<file path="src/rtl/dram_bank_seq_if.sv">
// dram_bank_seq_if
// Bundles the request channel, the read response and the single-bank DRAM
// command bus used by dram_bank_seq.
//   slave  : the sequencer side (takes requests and drives the bank).
//   master : the environment side (issues requests and returns read data).
// Signals:
//   req_valid/req_ready/req_rw/req_row/req_col/req_wdata : request handshake
//   close_req                                            : precharge request
//   cmd/cmd_row/cmd_col/cmd_we/dram_data_out             : bank command bus
//   dram_data_in                                         : bank read data
//   rsp_valid/rsp_data                                   : read response
//   row_open/open_row                                    : open-page status
interface dram_bank_seq_if #(
    parameter int NUM_OF_ROWS = 128,
    parameter int NUM_OF_COLS = 8,
    parameter int DATA_WIDTH  = 1
);
    localparam int ROW_W = $clog2(NUM_OF_ROWS);
    localparam int COL_W = $clog2(NUM_OF_COLS);

    logic                  req_valid;
    logic                  req_ready;
    logic                  req_rw;
    logic [ROW_W-1:0]      req_row;
    logic [COL_W-1:0]      req_col;
    logic [DATA_WIDTH-1:0] req_wdata;
    logic                  close_req;
    logic [1:0]            cmd;
    logic [ROW_W-1:0]      cmd_row;
    logic [COL_W-1:0]      cmd_col;
    logic                  cmd_we;
    logic [DATA_WIDTH-1:0] dram_data_out;
    logic [DATA_WIDTH-1:0] dram_data_in;
    logic                  rsp_valid;
    logic [DATA_WIDTH-1:0] rsp_data;
    logic                  row_open;
    logic [ROW_W-1:0]      open_row;

    modport slave (
        input  req_valid, req_rw, req_row, req_col, req_wdata, close_req,
               dram_data_in,
        output req_ready, cmd, cmd_row, cmd_col, cmd_we, dram_data_out,
               rsp_valid, rsp_data, row_open, open_row
    );

    modport master (
        output req_valid, req_rw, req_row, req_col, req_wdata, close_req,
               dram_data_in,
        input  req_ready, cmd, cmd_row, cmd_col, cmd_we, dram_data_out,
               rsp_valid, rsp_data, row_open, open_row
    );
endinterface

</file>
<file path="src/rtl/dram_bank_seq.sv">
// dram_bank_seq
// Open-page command sequencer for a single DRAM bank. Accepts one read or
// write request at a time, issues PRE/ACT/RD-WR with the configured
// PRE-to-ACT, ACT-to-access and read latency spacing, and returns read data
// as a one-cycle response strobe. The last activated row stays open until a
// row miss or an explicit close request.
// Ports:
//   clk   : clock, rising edge
//   rst_b : asynchronous active-low reset
//   bus   : dram_bank_seq_if.slave (request, response and bank command bus)
//
// state    | meaning
// ---------+---------------------------------------------------
// IDLE     | waiting for a request or a close request
// PRE      | precharge command on the bus
// WAIT_RP  | PRE-to-ACT spacing
// ACT      | activate command on the bus
// WAIT_RCD | ACT-to-access spacing
// ACCESS   | RD/WR command on the bus
// WAIT_CL  | read latency, data captured on the last cycle
// RESP     | read response strobe, new request may be accepted
module dram_bank_seq #(
    parameter int NUM_OF_ROWS = 128,
    parameter int NUM_OF_COLS = 8,
    parameter int DATA_WIDTH  = 1,
    parameter int T_RP        = 2,
    parameter int T_RCD       = 2,
    parameter int T_CL        = 2
) (
    input  logic            clk,
    input  logic            rst_b,
    dram_bank_seq_if.slave  bus
);
    localparam int ROW_W = $clog2(NUM_OF_ROWS);
    localparam int COL_W = $clog2(NUM_OF_COLS);
    localparam int MAX_T = (T_RP > T_RCD) ? ((T_RP > T_CL) ? T_RP : T_CL)
                                          : ((T_RCD > T_CL) ? T_RCD : T_CL);
    localparam int CNT_W = $clog2(MAX_T + 1);

    // The command state itself is the first cycle of each spacing window, so
    // the wait states only cover the remaining T-1 cycles (count T-2 down to 0).
    // WAIT_CL follows ACCESS and covers the full read latency.
    localparam logic [CNT_W-1:0] RP_LD  = (T_RP  > 1) ? CNT_W'(T_RP  - 2) : '0;
    localparam logic [CNT_W-1:0] RCD_LD = (T_RCD > 1) ? CNT_W'(T_RCD - 2) : '0;
    localparam logic [CNT_W-1:0] CL_LD  = CNT_W'(T_CL - 1);

    typedef enum logic [2:0] {
        IDLE, PRE, WAIT_RP, ACT, WAIT_RCD, ACCESS, WAIT_CL, RESP
    } state_t;

    state_t                state_q, state_d;
    logic [CNT_W-1:0]      cnt_q;
    logic                  rw_q, rw_d;
    logic [ROW_W-1:0]      row_q, row_d;
    logic [COL_W-1:0]      col_q, col_d;
    logic [DATA_WIDTH-1:0] wdata_q, wdata_d;
    logic                  closing_q;
    logic                  ready;
    logic                  take;

    assign ready         = (state_q == IDLE) || (state_q == RESP);
    assign take          = ready && bus.req_valid;
    assign bus.req_ready = ready;

    // Request fields as they will be after this edge; lets a hit in IDLE/RESP
    // drive the registered RD/WR outputs in the very next cycle.
    always_comb begin
        rw_d    = take ? bus.req_rw    : rw_q;
        row_d   = take ? bus.req_row   : row_q;
        col_d   = take ? bus.req_col   : col_q;
        wdata_d = take ? bus.req_wdata : wdata_q;
    end

    always_comb begin
        state_d = state_q;
        case (state_q)
            IDLE, RESP: begin
                state_d = IDLE;
                if (bus.req_valid) begin
                    if (bus.row_open && (bus.open_row == bus.req_row))
                        state_d = ACCESS;
                    else if (bus.row_open)
                        state_d = PRE;
                    else
                        state_d = ACT;
                end else if (bus.close_req && bus.row_open) begin
                    state_d = PRE;
                end
            end
            PRE: begin
                if (T_RP > 1)
                    state_d = WAIT_RP;
                else
                    state_d = closing_q ? IDLE : ACT;
            end
            WAIT_RP: begin
                if (cnt_q == '0)
                    state_d = closing_q ? IDLE : ACT;
            end
            ACT:      state_d = (T_RCD > 1) ? WAIT_RCD : ACCESS;
            WAIT_RCD: if (cnt_q == '0) state_d = ACCESS;
            ACCESS:   state_d = rw_q ? IDLE : WAIT_CL;
            WAIT_CL:  if (cnt_q == '0) state_d = RESP;
            default:  state_d = IDLE;
        endcase
    end

    always_ff @(posedge clk or negedge rst_b) begin
        if (!rst_b) begin
            state_q <= IDLE;
        end else begin
            state_q <= state_d;
        end
    end

    always_ff @(posedge clk or negedge rst_b) begin
        if (!rst_b) begin
            cnt_q     <= '0;
            rw_q      <= 1'b0;
            row_q     <= '0;
            col_q     <= '0;
            wdata_q   <= '0;
            closing_q <= 1'b0;
        end else begin
            if (state_d != state_q) begin
                case (state_d)
                    WAIT_RP:  cnt_q <= RP_LD;
                    WAIT_RCD: cnt_q <= RCD_LD;
                    WAIT_CL:  cnt_q <= CL_LD;
                    default:  cnt_q <= '0;
                endcase
            end else if (cnt_q != '0) begin
                cnt_q <= cnt_q - 1'b1;
            end
            rw_q    <= rw_d;
            row_q   <= row_d;
            col_q   <= col_d;
            wdata_q <= wdata_d;
            if (ready)
                closing_q <= !bus.req_valid && bus.close_req && bus.row_open;
        end
    end

    // Registered bus outputs, decoded from the state being entered.
    always_ff @(posedge clk or negedge rst_b) begin
        if (!rst_b) begin
            bus.cmd           <= 2'b00;
            bus.cmd_row       <= '0;
            bus.cmd_col       <= '0;
            bus.cmd_we        <= 1'b0;
            bus.dram_data_out <= '0;
            bus.rsp_valid     <= 1'b0;
            bus.rsp_data      <= '0;
            bus.row_open      <= 1'b0;
            bus.open_row      <= '0;
        end else begin
            bus.cmd           <= 2'b00;
            bus.cmd_row       <= '0;
            bus.cmd_col       <= '0;
            bus.cmd_we        <= 1'b0;
            bus.dram_data_out <= '0;
            bus.rsp_valid     <= 1'b0;
            bus.rsp_data      <= '0;
            case (state_d)
                PRE: bus.cmd <= 2'b11;
                ACT: begin
                    bus.cmd     <= 2'b01;
                    bus.cmd_row <= row_d;
                end
                ACCESS: begin
                    bus.cmd           <= 2'b10;
                    bus.cmd_col       <= col_d;
                    bus.cmd_we        <= rw_d;
                    bus.dram_data_out <= rw_d ? wdata_d : '0;
                end
                RESP: begin
                    // Only reached from the last WAIT_CL cycle: this is the capture.
                    bus.rsp_valid <= 1'b1;
                    bus.rsp_data  <= bus.dram_data_in;
                end
                default: ;
            endcase
            if (state_q == PRE) begin
                bus.row_open <= 1'b0;
                bus.open_row <= '0;
            end else if (state_q == ACT) begin
                bus.row_open <= 1'b1;
                bus.open_row <= row_q;
            end
        end
    end
endmodule

</file>
<file path="src/flat_wrapper.sv">
// flat-port wrapper written by rule: the top's interface ports become plain ports
module dram_bank_seq_flat 
#(
    parameter int NUM_OF_ROWS = 128,
    parameter int NUM_OF_COLS = 8,
    parameter int DATA_WIDTH  = 1,
    parameter int T_RP        = 2,
    parameter int T_RCD       = 2,
    parameter int T_CL        = 2
)
  (clk, rst_b, bus_req_valid, bus_req_rw, bus_req_row, bus_req_col, bus_req_wdata, bus_close_req, bus_dram_data_in, bus_req_ready, bus_cmd, bus_cmd_row, bus_cmd_col, bus_cmd_we, bus_dram_data_out, bus_rsp_valid, bus_rsp_data, bus_row_open, bus_open_row);
  dram_bank_seq_if #(.NUM_OF_ROWS(NUM_OF_ROWS), .NUM_OF_COLS(NUM_OF_COLS), .DATA_WIDTH(DATA_WIDTH)) bus_i ();
  input  logic clk;
  input  logic rst_b;
  input wire logic [$bits(bus_i.req_valid)-1:0] bus_req_valid;
  input wire logic [$bits(bus_i.req_rw)-1:0] bus_req_rw;
  input wire logic [$bits(bus_i.req_row)-1:0] bus_req_row;
  input wire logic [$bits(bus_i.req_col)-1:0] bus_req_col;
  input wire logic [$bits(bus_i.req_wdata)-1:0] bus_req_wdata;
  input wire logic [$bits(bus_i.close_req)-1:0] bus_close_req;
  input wire logic [$bits(bus_i.dram_data_in)-1:0] bus_dram_data_in;
  output wire logic [$bits(bus_i.req_ready)-1:0] bus_req_ready;
  output wire logic [$bits(bus_i.cmd)-1:0] bus_cmd;
  output wire logic [$bits(bus_i.cmd_row)-1:0] bus_cmd_row;
  output wire logic [$bits(bus_i.cmd_col)-1:0] bus_cmd_col;
  output wire logic [$bits(bus_i.cmd_we)-1:0] bus_cmd_we;
  output wire logic [$bits(bus_i.dram_data_out)-1:0] bus_dram_data_out;
  output wire logic [$bits(bus_i.rsp_valid)-1:0] bus_rsp_valid;
  output wire logic [$bits(bus_i.rsp_data)-1:0] bus_rsp_data;
  output wire logic [$bits(bus_i.row_open)-1:0] bus_row_open;
  output wire logic [$bits(bus_i.open_row)-1:0] bus_open_row;
  assign bus_i.req_valid = bus_req_valid;
  assign bus_i.req_rw = bus_req_rw;
  assign bus_i.req_row = bus_req_row;
  assign bus_i.req_col = bus_req_col;
  assign bus_i.req_wdata = bus_req_wdata;
  assign bus_i.close_req = bus_close_req;
  assign bus_i.dram_data_in = bus_dram_data_in;
  assign bus_req_ready = bus_i.req_ready;
  assign bus_cmd = bus_i.cmd;
  assign bus_cmd_row = bus_i.cmd_row;
  assign bus_cmd_col = bus_i.cmd_col;
  assign bus_cmd_we = bus_i.cmd_we;
  assign bus_dram_data_out = bus_i.dram_data_out;
  assign bus_rsp_valid = bus_i.rsp_valid;
  assign bus_rsp_data = bus_i.rsp_data;
  assign bus_row_open = bus_i.row_open;
  assign bus_open_row = bus_i.open_row;
  dram_bank_seq #(.NUM_OF_ROWS(NUM_OF_ROWS), .NUM_OF_COLS(NUM_OF_COLS), .DATA_WIDTH(DATA_WIDTH), .T_RP(T_RP), .T_RCD(T_RCD), .T_CL(T_CL)) u_core (.clk(clk), .rst_b(rst_b), .bus(bus_i));
endmodule
</file>
<file path="config.mk">
export PLATFORM = ihp-sg13g2
export DESIGN_NAME = dram_bank_seq_flat
export DESIGN_NICKNAME = d
export VERILOG_FILES = /design/src/rtl/dram_bank_seq_if.sv /design/src/rtl/dram_bank_seq.sv /design/src/flat_wrapper.sv
export SDC_FILE = /design/constraint.sdc
export NUM_CORES = 1
export LEC_CHECK = 0
export BUFFER_PORTS_ARGS = -buffer_cell sg13g2_buf_2
export CAP_MARGIN = 5
export CORE_MARGIN = 25
export CORE_UTILIZATION = 54
export DETAILED_ROUTE_END_ITERATION = 7
export PLACE_DENSITY = 0.9
export SKIP_LAST_GASP = 1
export SYNTH_ARGS = -nofsm -noshare
export SYNTH_HDL_FRONTEND = slang
export SYNTH_SLANG_ARGS = --single-unit
</file>
<file path="constraint.sdc">
create_clock -name clk -period 1.29 [get_ports clk]
set_input_delay 0.0645 -clock clk [delete_from_list [all_inputs] [get_ports clk]]
set_output_delay 0.0645 -clock clk [all_outputs]
set_load 0.02 [all_outputs]
</file>
# [After elaboration in Yosys (flattened, before gate mapping)]
# Index checks and enable logic that the tools add are counted.
[totals] reg_bits=42 output_inout_bits=25 in_bits=17 word_cells=73
[classes] n_reduce_logical=13 mux=29 n_eq_ne=14 n_addsub=1
[op_table] cell="two-way mux 7 bit" count=4
[op_table] cell="two-way mux 3 bit" count=8
[op_table] cell="equality test 3 bit, second input constant" count=7
[op_table] cell="one-hot mux 3 bit (7 select lines)" count=1
[op_table] cell="two-way mux 1 bit" count=11
[op_table] cell="equality test 3 x 2 -> 1 bit, second input constant" count=3
[op_table] cell="two-way mux 2 bit" count=4
[op_table] cell="equality test 7 bit" count=1
[op_table] cell="equality test 3 x 1 -> 1 bit, second input constant" count=2
[op_table] cell="one-hot mux 2 bit (3 select lines)" count=1
[op_table] cell="nonzero test 2 bit" count=3
[op_table] cell="logical AND 1 bit" count=5
[op_table] cell="zero test 3 bit" count=1
[op_table] cell="inequality test 3 bit" count=1
[op_table] cell="zero test 2 bit" count=1
[op_table] cell="OR reduction 2 bit" count=1
[op_table] cell="subtractor 2 x 1 -> 2 bit, second input constant" count=1
[op_table] cell="zero test 1 bit" count=1
[op_table] cell="logical OR 1 bit" count=1

# [Depth between registers and ports, before layout]
# Gate-level depths: netlist (run 1).
[logic_depth] word_depth=8 ltp_mapped=7 mapped_depth_nobuf=6

# [Worst setup path before layout (run 1)]
# Ideal clock, no wire load.
[synth_path] path_kind="reg2reg" start="register u_core.state_q[0]" end="register, netlist name u_core.bus.cmd_col[2]" required_ns=1.170 period_less_slack_ns=1.065 path_stages_with_launch=6 slack_ns=0.225 setup_time_ns=0.120 t_arrival_ns=0.944 n_path_buf=1 path_cell_list="dfrbpq_1 -> and3_2 -> o21ai_1 -> buf_8 -> mux2_2 -> and4_1"
[synth_via] elab_chain_cells=5 word_cells_on_any_way=18 cone_classes="eq/ne: 8; mux: 6; reduce/logical: 4"
[synth_rtl] element="start, declared" line_no="dram_bank_seq.sv:51" rtl="state_t state_q, state_d;"
[synth_rtl] element="start signal, assigned" line_no="dram_bank_seq.sv:112" rtl="state_q <= state_d;"
[synth_rtl] element="equality test 3 bit / zero test 3 bit (equally long branches)" line_no="dram_bank_seq.sv:61" rtl="assign ready = (state_q == IDLE) || (state_q == RESP);"
[synth_rtl] element="logical OR 1 bit (*)" line_no="dram_bank_seq.sv:61"
[synth_rtl] element="logical AND 1 bit (*)" line_no="dram_bank_seq.sv:62" rtl="assign take = ready && bus.req_valid;"
[synth_rtl] element="two-way mux 3 bit (*)" line_no="dram_bank_seq.sv:70" rtl="col_d = take ? bus.req_col : col_q;"
[synth_rtl] element="named net u_core.col_d[2]" line_no="dram_bank_seq.sv:55" rtl="logic [COL_W-1:0] col_q, col_d;"
[synth_rtl] element="two-way mux 3 bit (*)" line_no="dram_bank_seq.sv:164" rtl="case (state_d)"
# Mark *: on every way through the listed nets, which the timed path passes. The rest lies on a longest branch.
# A chain may end at the register's enable or synchronous reset.

# [Worst setup path in the final report (run 1)]
[layout_path] start="register u_core.state_q[2]" end="register, netlist name u_core.bus.cmd_row[5]"
[layout_via] elab_chain_cells=5 word_cells_on_any_way=18 cone_classes="eq/ne: 8; mux: 6; reduce/logical: 4"
[layout_rtl] element="equality test 3 bit / zero test 3 bit (equally long branches)" line_no="dram_bank_seq.sv:61, dram_bank_seq.sv:76"
[layout_rtl] element="OR reduction 2 bit / logical OR 1 bit (equally long branches)" line_no="dram_bank_seq.sv:76, dram_bank_seq.sv:61"
[layout_rtl] element="one-hot mux 3 bit (7 select lines) / logical AND 1 bit (equally long branches)" line_no="dram_bank_seq.sv:76, dram_bank_seq.sv:62"
[layout_rtl] element="equality test 3 x 2 -> 1 bit / two-way mux 7 bit (equally long branches)" line_no="dram_bank_seq.sv:164, dram_bank_seq.sv:69"
[layout_rtl] element="two-way mux 7 bit (*)" line_no="dram_bank_seq.sv:164"
# Mark *: on every way between the ends. The rest lies on a longest branch, timed or not.

==> reports/results.tsv, run 1 <==
metric	value	unit
Synth area leader	dfrbpq_1	
crit path cell chain	and3_2, nor2_1, o21ai_1, buf_1, and4_1	
I/O Buffers	41	
Post-DP Area	3750	µm²
htree depth	3	
flops & latches, synth	42	
worst skew pair latency	220	ps
DIE HEIGHT	129	µm
Cell Rows	20	
design area	3940	µm²
clock skew	5.11	ps
multiplexer share of the synthesized area	7.18	%
number of library cell types mapped by synthesis	25	
RSZ-0062 raised after global routing	false	
DR WL/cell	26.3	µm
synthesis-to-layout area growth	18.1	%
Crit-path slowest cell	dfrbpq_1	
XOR/XNOR Fraction of Synth Area	3.05	%
DP Wirelength	4.86	mm
Simple-Gate Fraction of Synth Area	17.0	%
CTS sink cnt	42	
CP Data Required Time	1390	ps
Worst EP arrival	1300	ps
Slew headroom	90.6	%
Via Count	1316	
I/O pin count	42	
Synth top area share	61.7	%
Total Wirelength	5.96	mm
vias in the first global route	1387	
first-pass GRT wire length	9.27	mm
CP max stage delay	240	ps
most common cell in the netlist	dfrbpq_1	
Die W	129	µm
r2r startpoint	u_core.state_q[2]	
gr ovfl total	0	
final-stage net count	240	
DP Worst Slack	95.0	ps
RD Place Congestion	0.535	
worst hold path startpoint	bus_req_col[0]	
Fmax achieved	0.836	GHz
Iter 0 DRT Violations	81	
Final Util	67.0	%
drc violations	0	
PD cells	1240	nW/µm²
Syn Nets	176	
Hold Fails Final Rpt	0	
GRT Resource Usage Total	5.36	%
Critical Path Source	u_core.state_q[2]	
drt pass-1 iters	4	
CTS tree	done	
min cycle time layout	1200	ps
Clock Tree Root	buf_4	
Final WS setup	93.4	ps
Vias per Instance	5.80	
total leakage power	146	nW
crit start category	flop	
post-route ant nets	0	
syn_area_per_cell	21.0	µm²
well tap count	0	
register area share after synthesis	61.7	%
worst-margin pin slew	235	ps
largest net degree at the start of global routing	9	
worst hold slack	56.9	ps
mapped cell area	3330	µm²
max-fanout violation count	0	
total of max-cap violations	0	
top cells by area, synth	dfrbpq_1 62%, mux2_2 7.2%, and4_1 4.8%	
final period utilization	92.8	%
CTS Buf Count	9	
CP Max Fanout	7	
largest family of logic cells by synthesized area	simple AND/OR/NAND/NOR gates	
synth cell count leaders	42 x dfrbpq_1, 18 x nand2_1, 17 x o21ai_1, 12 x mux2_2, 11 x and4_1	
status	finished clean	
initial antenna violation count	0	
Initial Util	56.7	%
share of layout cells above drive strength 1	29.5	%
worst-case clock buffer depth	2	
final setup vio count	0	
critical path capture point type	flop	
clock slew seen by the registers of the worst setup and hold paths	40	ps
Slew Viols, Final	0	
complex-gate fraction of the synthesized area	7.02	%
VDD IR max	9.73	mV
YS warnings	1	
CORE AREA	5880	µm²
critical path class	reg -> reg	
die area	16500	µm²
postcts setup bufs	0	
Most used DFF post-synth	dfrbpq_1	
setup tns final	0	ps
Worst Hold Class	in -> reg	
# diodes	0	
Post-Synthesis Cells	159	
## layout make-up
type                            instances  area [µm²]
Timing Repair Buffer                   60         523
Sequential cell                        42        2060
Clock inverter                          6        32.7
Fill cell                             278        1940
Multi-Input combinational cell        101        1140
Inverter                                9        49.0
Clock buffer                            9         131
## worst max-delay path: cells and delay by family, from the launching register on
family	cells	cell delay (ps)
flip-flops	1	240
AO/OA/AOI/OAI	1	230
buffers and inverters	1	190
AND/OR/NAND/NOR	3	410
## routing by layer
metal	wire length, µm	GRT usage (%)	up-vias	part of all wire [%]
Metal1	-	-	712	-
Metal2	3220	13.8	574	54
Metal3	2550	8.17	30	43
Metal4	195	0.144	0	3.3
Metal5	0	0	-	0
## stage by stage
step | cells | total power, mW
finish | 227 | 4.90
global route | 227 | 5.18
CTS | 227 | 4.93
detailed placement | 211 | 4.38
global placement | 211 | 4.31
floorplan | 159 | 3.82
## registers in the layout, indices dropped and copies added, names as in the netlist, 2 cells and up
register / cells
u_core.bus.cmd: 2
u_core.bus.cmd_col: 3
u_core.bus.cmd_row: 7
u_core.bus.open_row: 7
u_core.cnt_q: 2
u_core.col_q: 3
u_core.row_q: 7
u_core.state_q: 3
## final timing paths
check	to	slack, ps	cells after the start
min in group asynchronous	u_core.bus.open_row[2]	80	1
hold / removal	u_core.col_q[0]	60	2
setup reg to reg	u_core.bus.cmd_row[5]	90	5
max in group asynchronous	u_core.bus.open_row[5]	810	3
hold reg to reg	u_core.bus.open_row[5]	300	2
setup / recovery	u_core.bus.cmd_row[5]	90	5
## power breakdown
part	total (mW)	internal, mW	switching (mW)
combinational	1.61	0.703	0.910
sequential	2.74	2.53	0.206
clock	0.548	0.270	0.278
## cell usage in the layout, fill, tap and decap left out, drive strengths merged, types with 7 or more instances in the layout
cell | netlist | layout
and4 | 11 | 11
buf | 7 | 68
dfrbpq | 42 | 42
inv | 9 | 15
mux2 | 12 | 12
nand2 | 18 | 18
nor2 | 7 | 7
o21ai | 17 | 17
xnor2 | 7 | 7
## logic make-up (layout without fill, tap and decap cells)
family,Yosys count,in the layout
simple gates,58,58
buf+inv,16,84
flops,42,42
compound gates,24,24
xor+xnor,7,7
mux,12,12
## what timing repair did
action | CTS | global route
endpoints found under the hold margin | 1 | 0
endpoints found under the setup margin | 0 | 10
resized for setup | 0 | 2
hold buffers | 1 | 0
No activity file was read; power rests on OpenSTA's default activity.
==> inputs of run 2 (changes only) <==
--- a/config.mk
+++ b/config.mk
@@ -8,9 +8,10 @@
 export BUFFER_PORTS_ARGS = -buffer_cell sg13g2_buf_2
 export CAP_MARGIN = 5
 export CORE_MARGIN = 25
-export CORE_UTILIZATION = 54
+export CORE_UTILIZATION = 55
+export CTS_BUF_LIST = sg13g2_buf_2
 export DETAILED_ROUTE_END_ITERATION = 7
-export PLACE_DENSITY = 0.9
+export PLACE_DENSITY = 0.91
 export SKIP_LAST_GASP = 1
 export SYNTH_ARGS = -nofsm -noshare
 export SYNTH_HDL_FRONTEND = slang
==> constraint.sdc (replaced) <==
create_clock -name clk -period 1.19 [get_ports clk]
set_input_delay 0.0595 -clock clk [delete_from_list [all_inputs] [get_ports clk]]
set_output_delay 0.0595 -clock clk [all_outputs]
set_load 0.02 [all_outputs]
==> reports/results.tsv, run 2 (same netlist as run 1, synthesis figures left out) <==
metric	value	unit
CP max stage delay	220	ps
RD Place Congestion	0.521	
top flop regs	u_core.bus.cmd_row: 7 flops, u_core.bus.open_row: 7 flops, u_core.row_q: 7 flops	
sequential power share	55.3	%
post-route ant nets	0	
worst-margin pin slew	223	ps
most frequent cells in the layout	58 x buf_2, 40 x dfrbpq_1, 22 x buf_1	
well tap count	0	
drc violations	0	
leading cell type in the layout, fill and taps excluded	buf_2	
Worst EP arrival	1260	ps
DIE HEIGHT	128	µm
Vias per Instance	5.84	
gr ovfl total	0	
cell repeated most along the worst path	buf_1	
DR WL/cell	25.9	µm
critical path capture point type	flop	
Clock Tree Root	buf_2	
drt pass-1 iters	4	
htree depth	3	
Total Wirelength	6.23	mm
Internal	3.79	mW
Final WS setup	16.6	ps
critical path class	reg -> reg	
Crit-path slowest cell	dfrbpq_2	
Die W	128	µm
# diodes	0	
CTS sink cnt	42	
Total Power	5.34	mW
Slew headroom	91.1	%
die area	16300	µm²
Iter 0 DRT Violations	102	
worst path bufs/invs	3	
initial antenna violation count	0	
Worst Hold Class	in -> reg	
CORE AREA	5840	µm²
final-stage net count	253	
total leakage power	137	nW
Net Sw Frac	29.0	%
crit start category	flop	
PD cells	1330	nW/µm²
CTS Buf Count	9	
first-pass GRT wire length	9.49	mm
DP Worst Slack	-27.8	ps
combinational share of power	36.1	%
Final Util	68.8	%
CP delay by family, top	simple AND/OR/NAND/NOR gates	
Hold Fails Final Rpt	0	
Slew Viols, Final	0	
vias in the first global route	1480	
RSZ-0062 raised after global routing	true	
I/O Buffers	41	
max-fanout violation count	0	
share of layout cells above drive strength 1	32.5	%
crit path cell chain	buf_1, buf_2, nor2_1, a22oi_1, buf_1, nand3_1, nor3_1	
final period utilization	98.6	%
Initial Util	57.1	%
CTS tree	done	
worst-case clock buffer depth	2	
DP Wirelength	4.85	mm
CP Max Fanout	4	
clock group share of total power	8.6	%
largest net degree at the start of global routing	9	
Via Count	1402	
status	finished clean	
CP Data Required Time	1280	ps
min cycle time layout	1170	ps
Sw Pwr	1.55	mW
total of max-cap violations	0	
clock skew	13.2	ps
worst skew pair latency	240	ps
clock slew seen by the registers of the worst setup and hold paths	70	ps
final setup vio count	0	
VDD IR max	7.14	mV
Cell Rows	20	
synthesis-to-layout area growth	20.6	%
I/O pin count	42	
GRT Resource Usage Total	5.45	%
Fmax achieved	0.852	GHz
==> run 2: cell count changes in the layout (fill, tap and decap cells not counted) <==
cell,previous run,this run
inv_1,15,14
dfrbpq_1,42,40
inv_2,0,1
a21oi_1,2,1
buf_2,43,58
dfrbpq_2,0,2
buf_8,0,1
a21oi_2,0,1
buf_1,16,22
buf_4,9,0
==> run 2: final timing paths <==
kind	startpoint	to	slack [ps]	depth (start not counted)
max	u_core.state_q[0]	u_core.bus.dram_data_out	20	7
min	bus_req_rw	u_core.rw_q	40	2
max reg2reg	u_core.state_q[0]	u_core.bus.dram_data_out	20	7
min reg2reg	u_core.row_q[1]	u_core.bus.open_row[1]	300	2
max in group asynchronous	rst_b	u_core.bus.cmd[0]	760	3
min in group asynchronous	rst_b	u_core.row_q[6]	50	1
==> run 2: cell type report <==
cell class	count	area [µm²]
Multi-Input combinational cell	101	1150
Inverter	9	50.8
Clock buffer	9	81.6
Clock inverter	6	32.7
Fill cell	281	1820
Sequential cell	42	2060
Timing Repair Buffer	73	644
==> run 2: metal layers <==
| metal | part of all wire, % | routed length (µm) | global-route usage [%] | vias up |
|---|---|---|---|---|
| Metal5 | 0.47 | 29 | 0 | - |
| Metal4 | 1.9 | 120 | 0 | 2 |
| Metal3 | 43 | 2670 | 8.18 | 24 |
| Metal2 | 55 | 3410 | 14.3 | 637 |
| Metal1 | - | - | - | 739 |
==> run 2: repair_timing <==
item / CTS / global route
setup buffers: 0 / 4
hold endpoints to repair: 1 / 0
endpoints found under the setup margin: 3 / 17
pin swaps: 0 / 4
resized for setup: 1 / 8
hold buffers: 1 / 0
==> run 2: power groups by stage <==
stage | clock network, mW | registers [mW] | logic [mW]
2_1_floorplan | 0 | 3.12 | 1.03
3_3_place_gp | 0 | 2.97 | 1.81
3_5_place_dp | 0 | 2.98 | 1.85
4_1_cts | 0.470 | 2.95 | 1.87
5_1_grt | 0.522 | 2.99 | 2.13
6_report | 0.458 | 2.95 | 1.93
==> run 2: through the flow <==
stage	setup TNS, ps	std cells	instance area, µm²	hold WS (ps)
finish	0	240	4020	43.3
global route	-123	240	4020	3.15
detailed placement	-27.8	220	3840	217
CTS	0	236	3970	22.4
global placement	0	220	3840	211
floorplan	0	159	3330	146
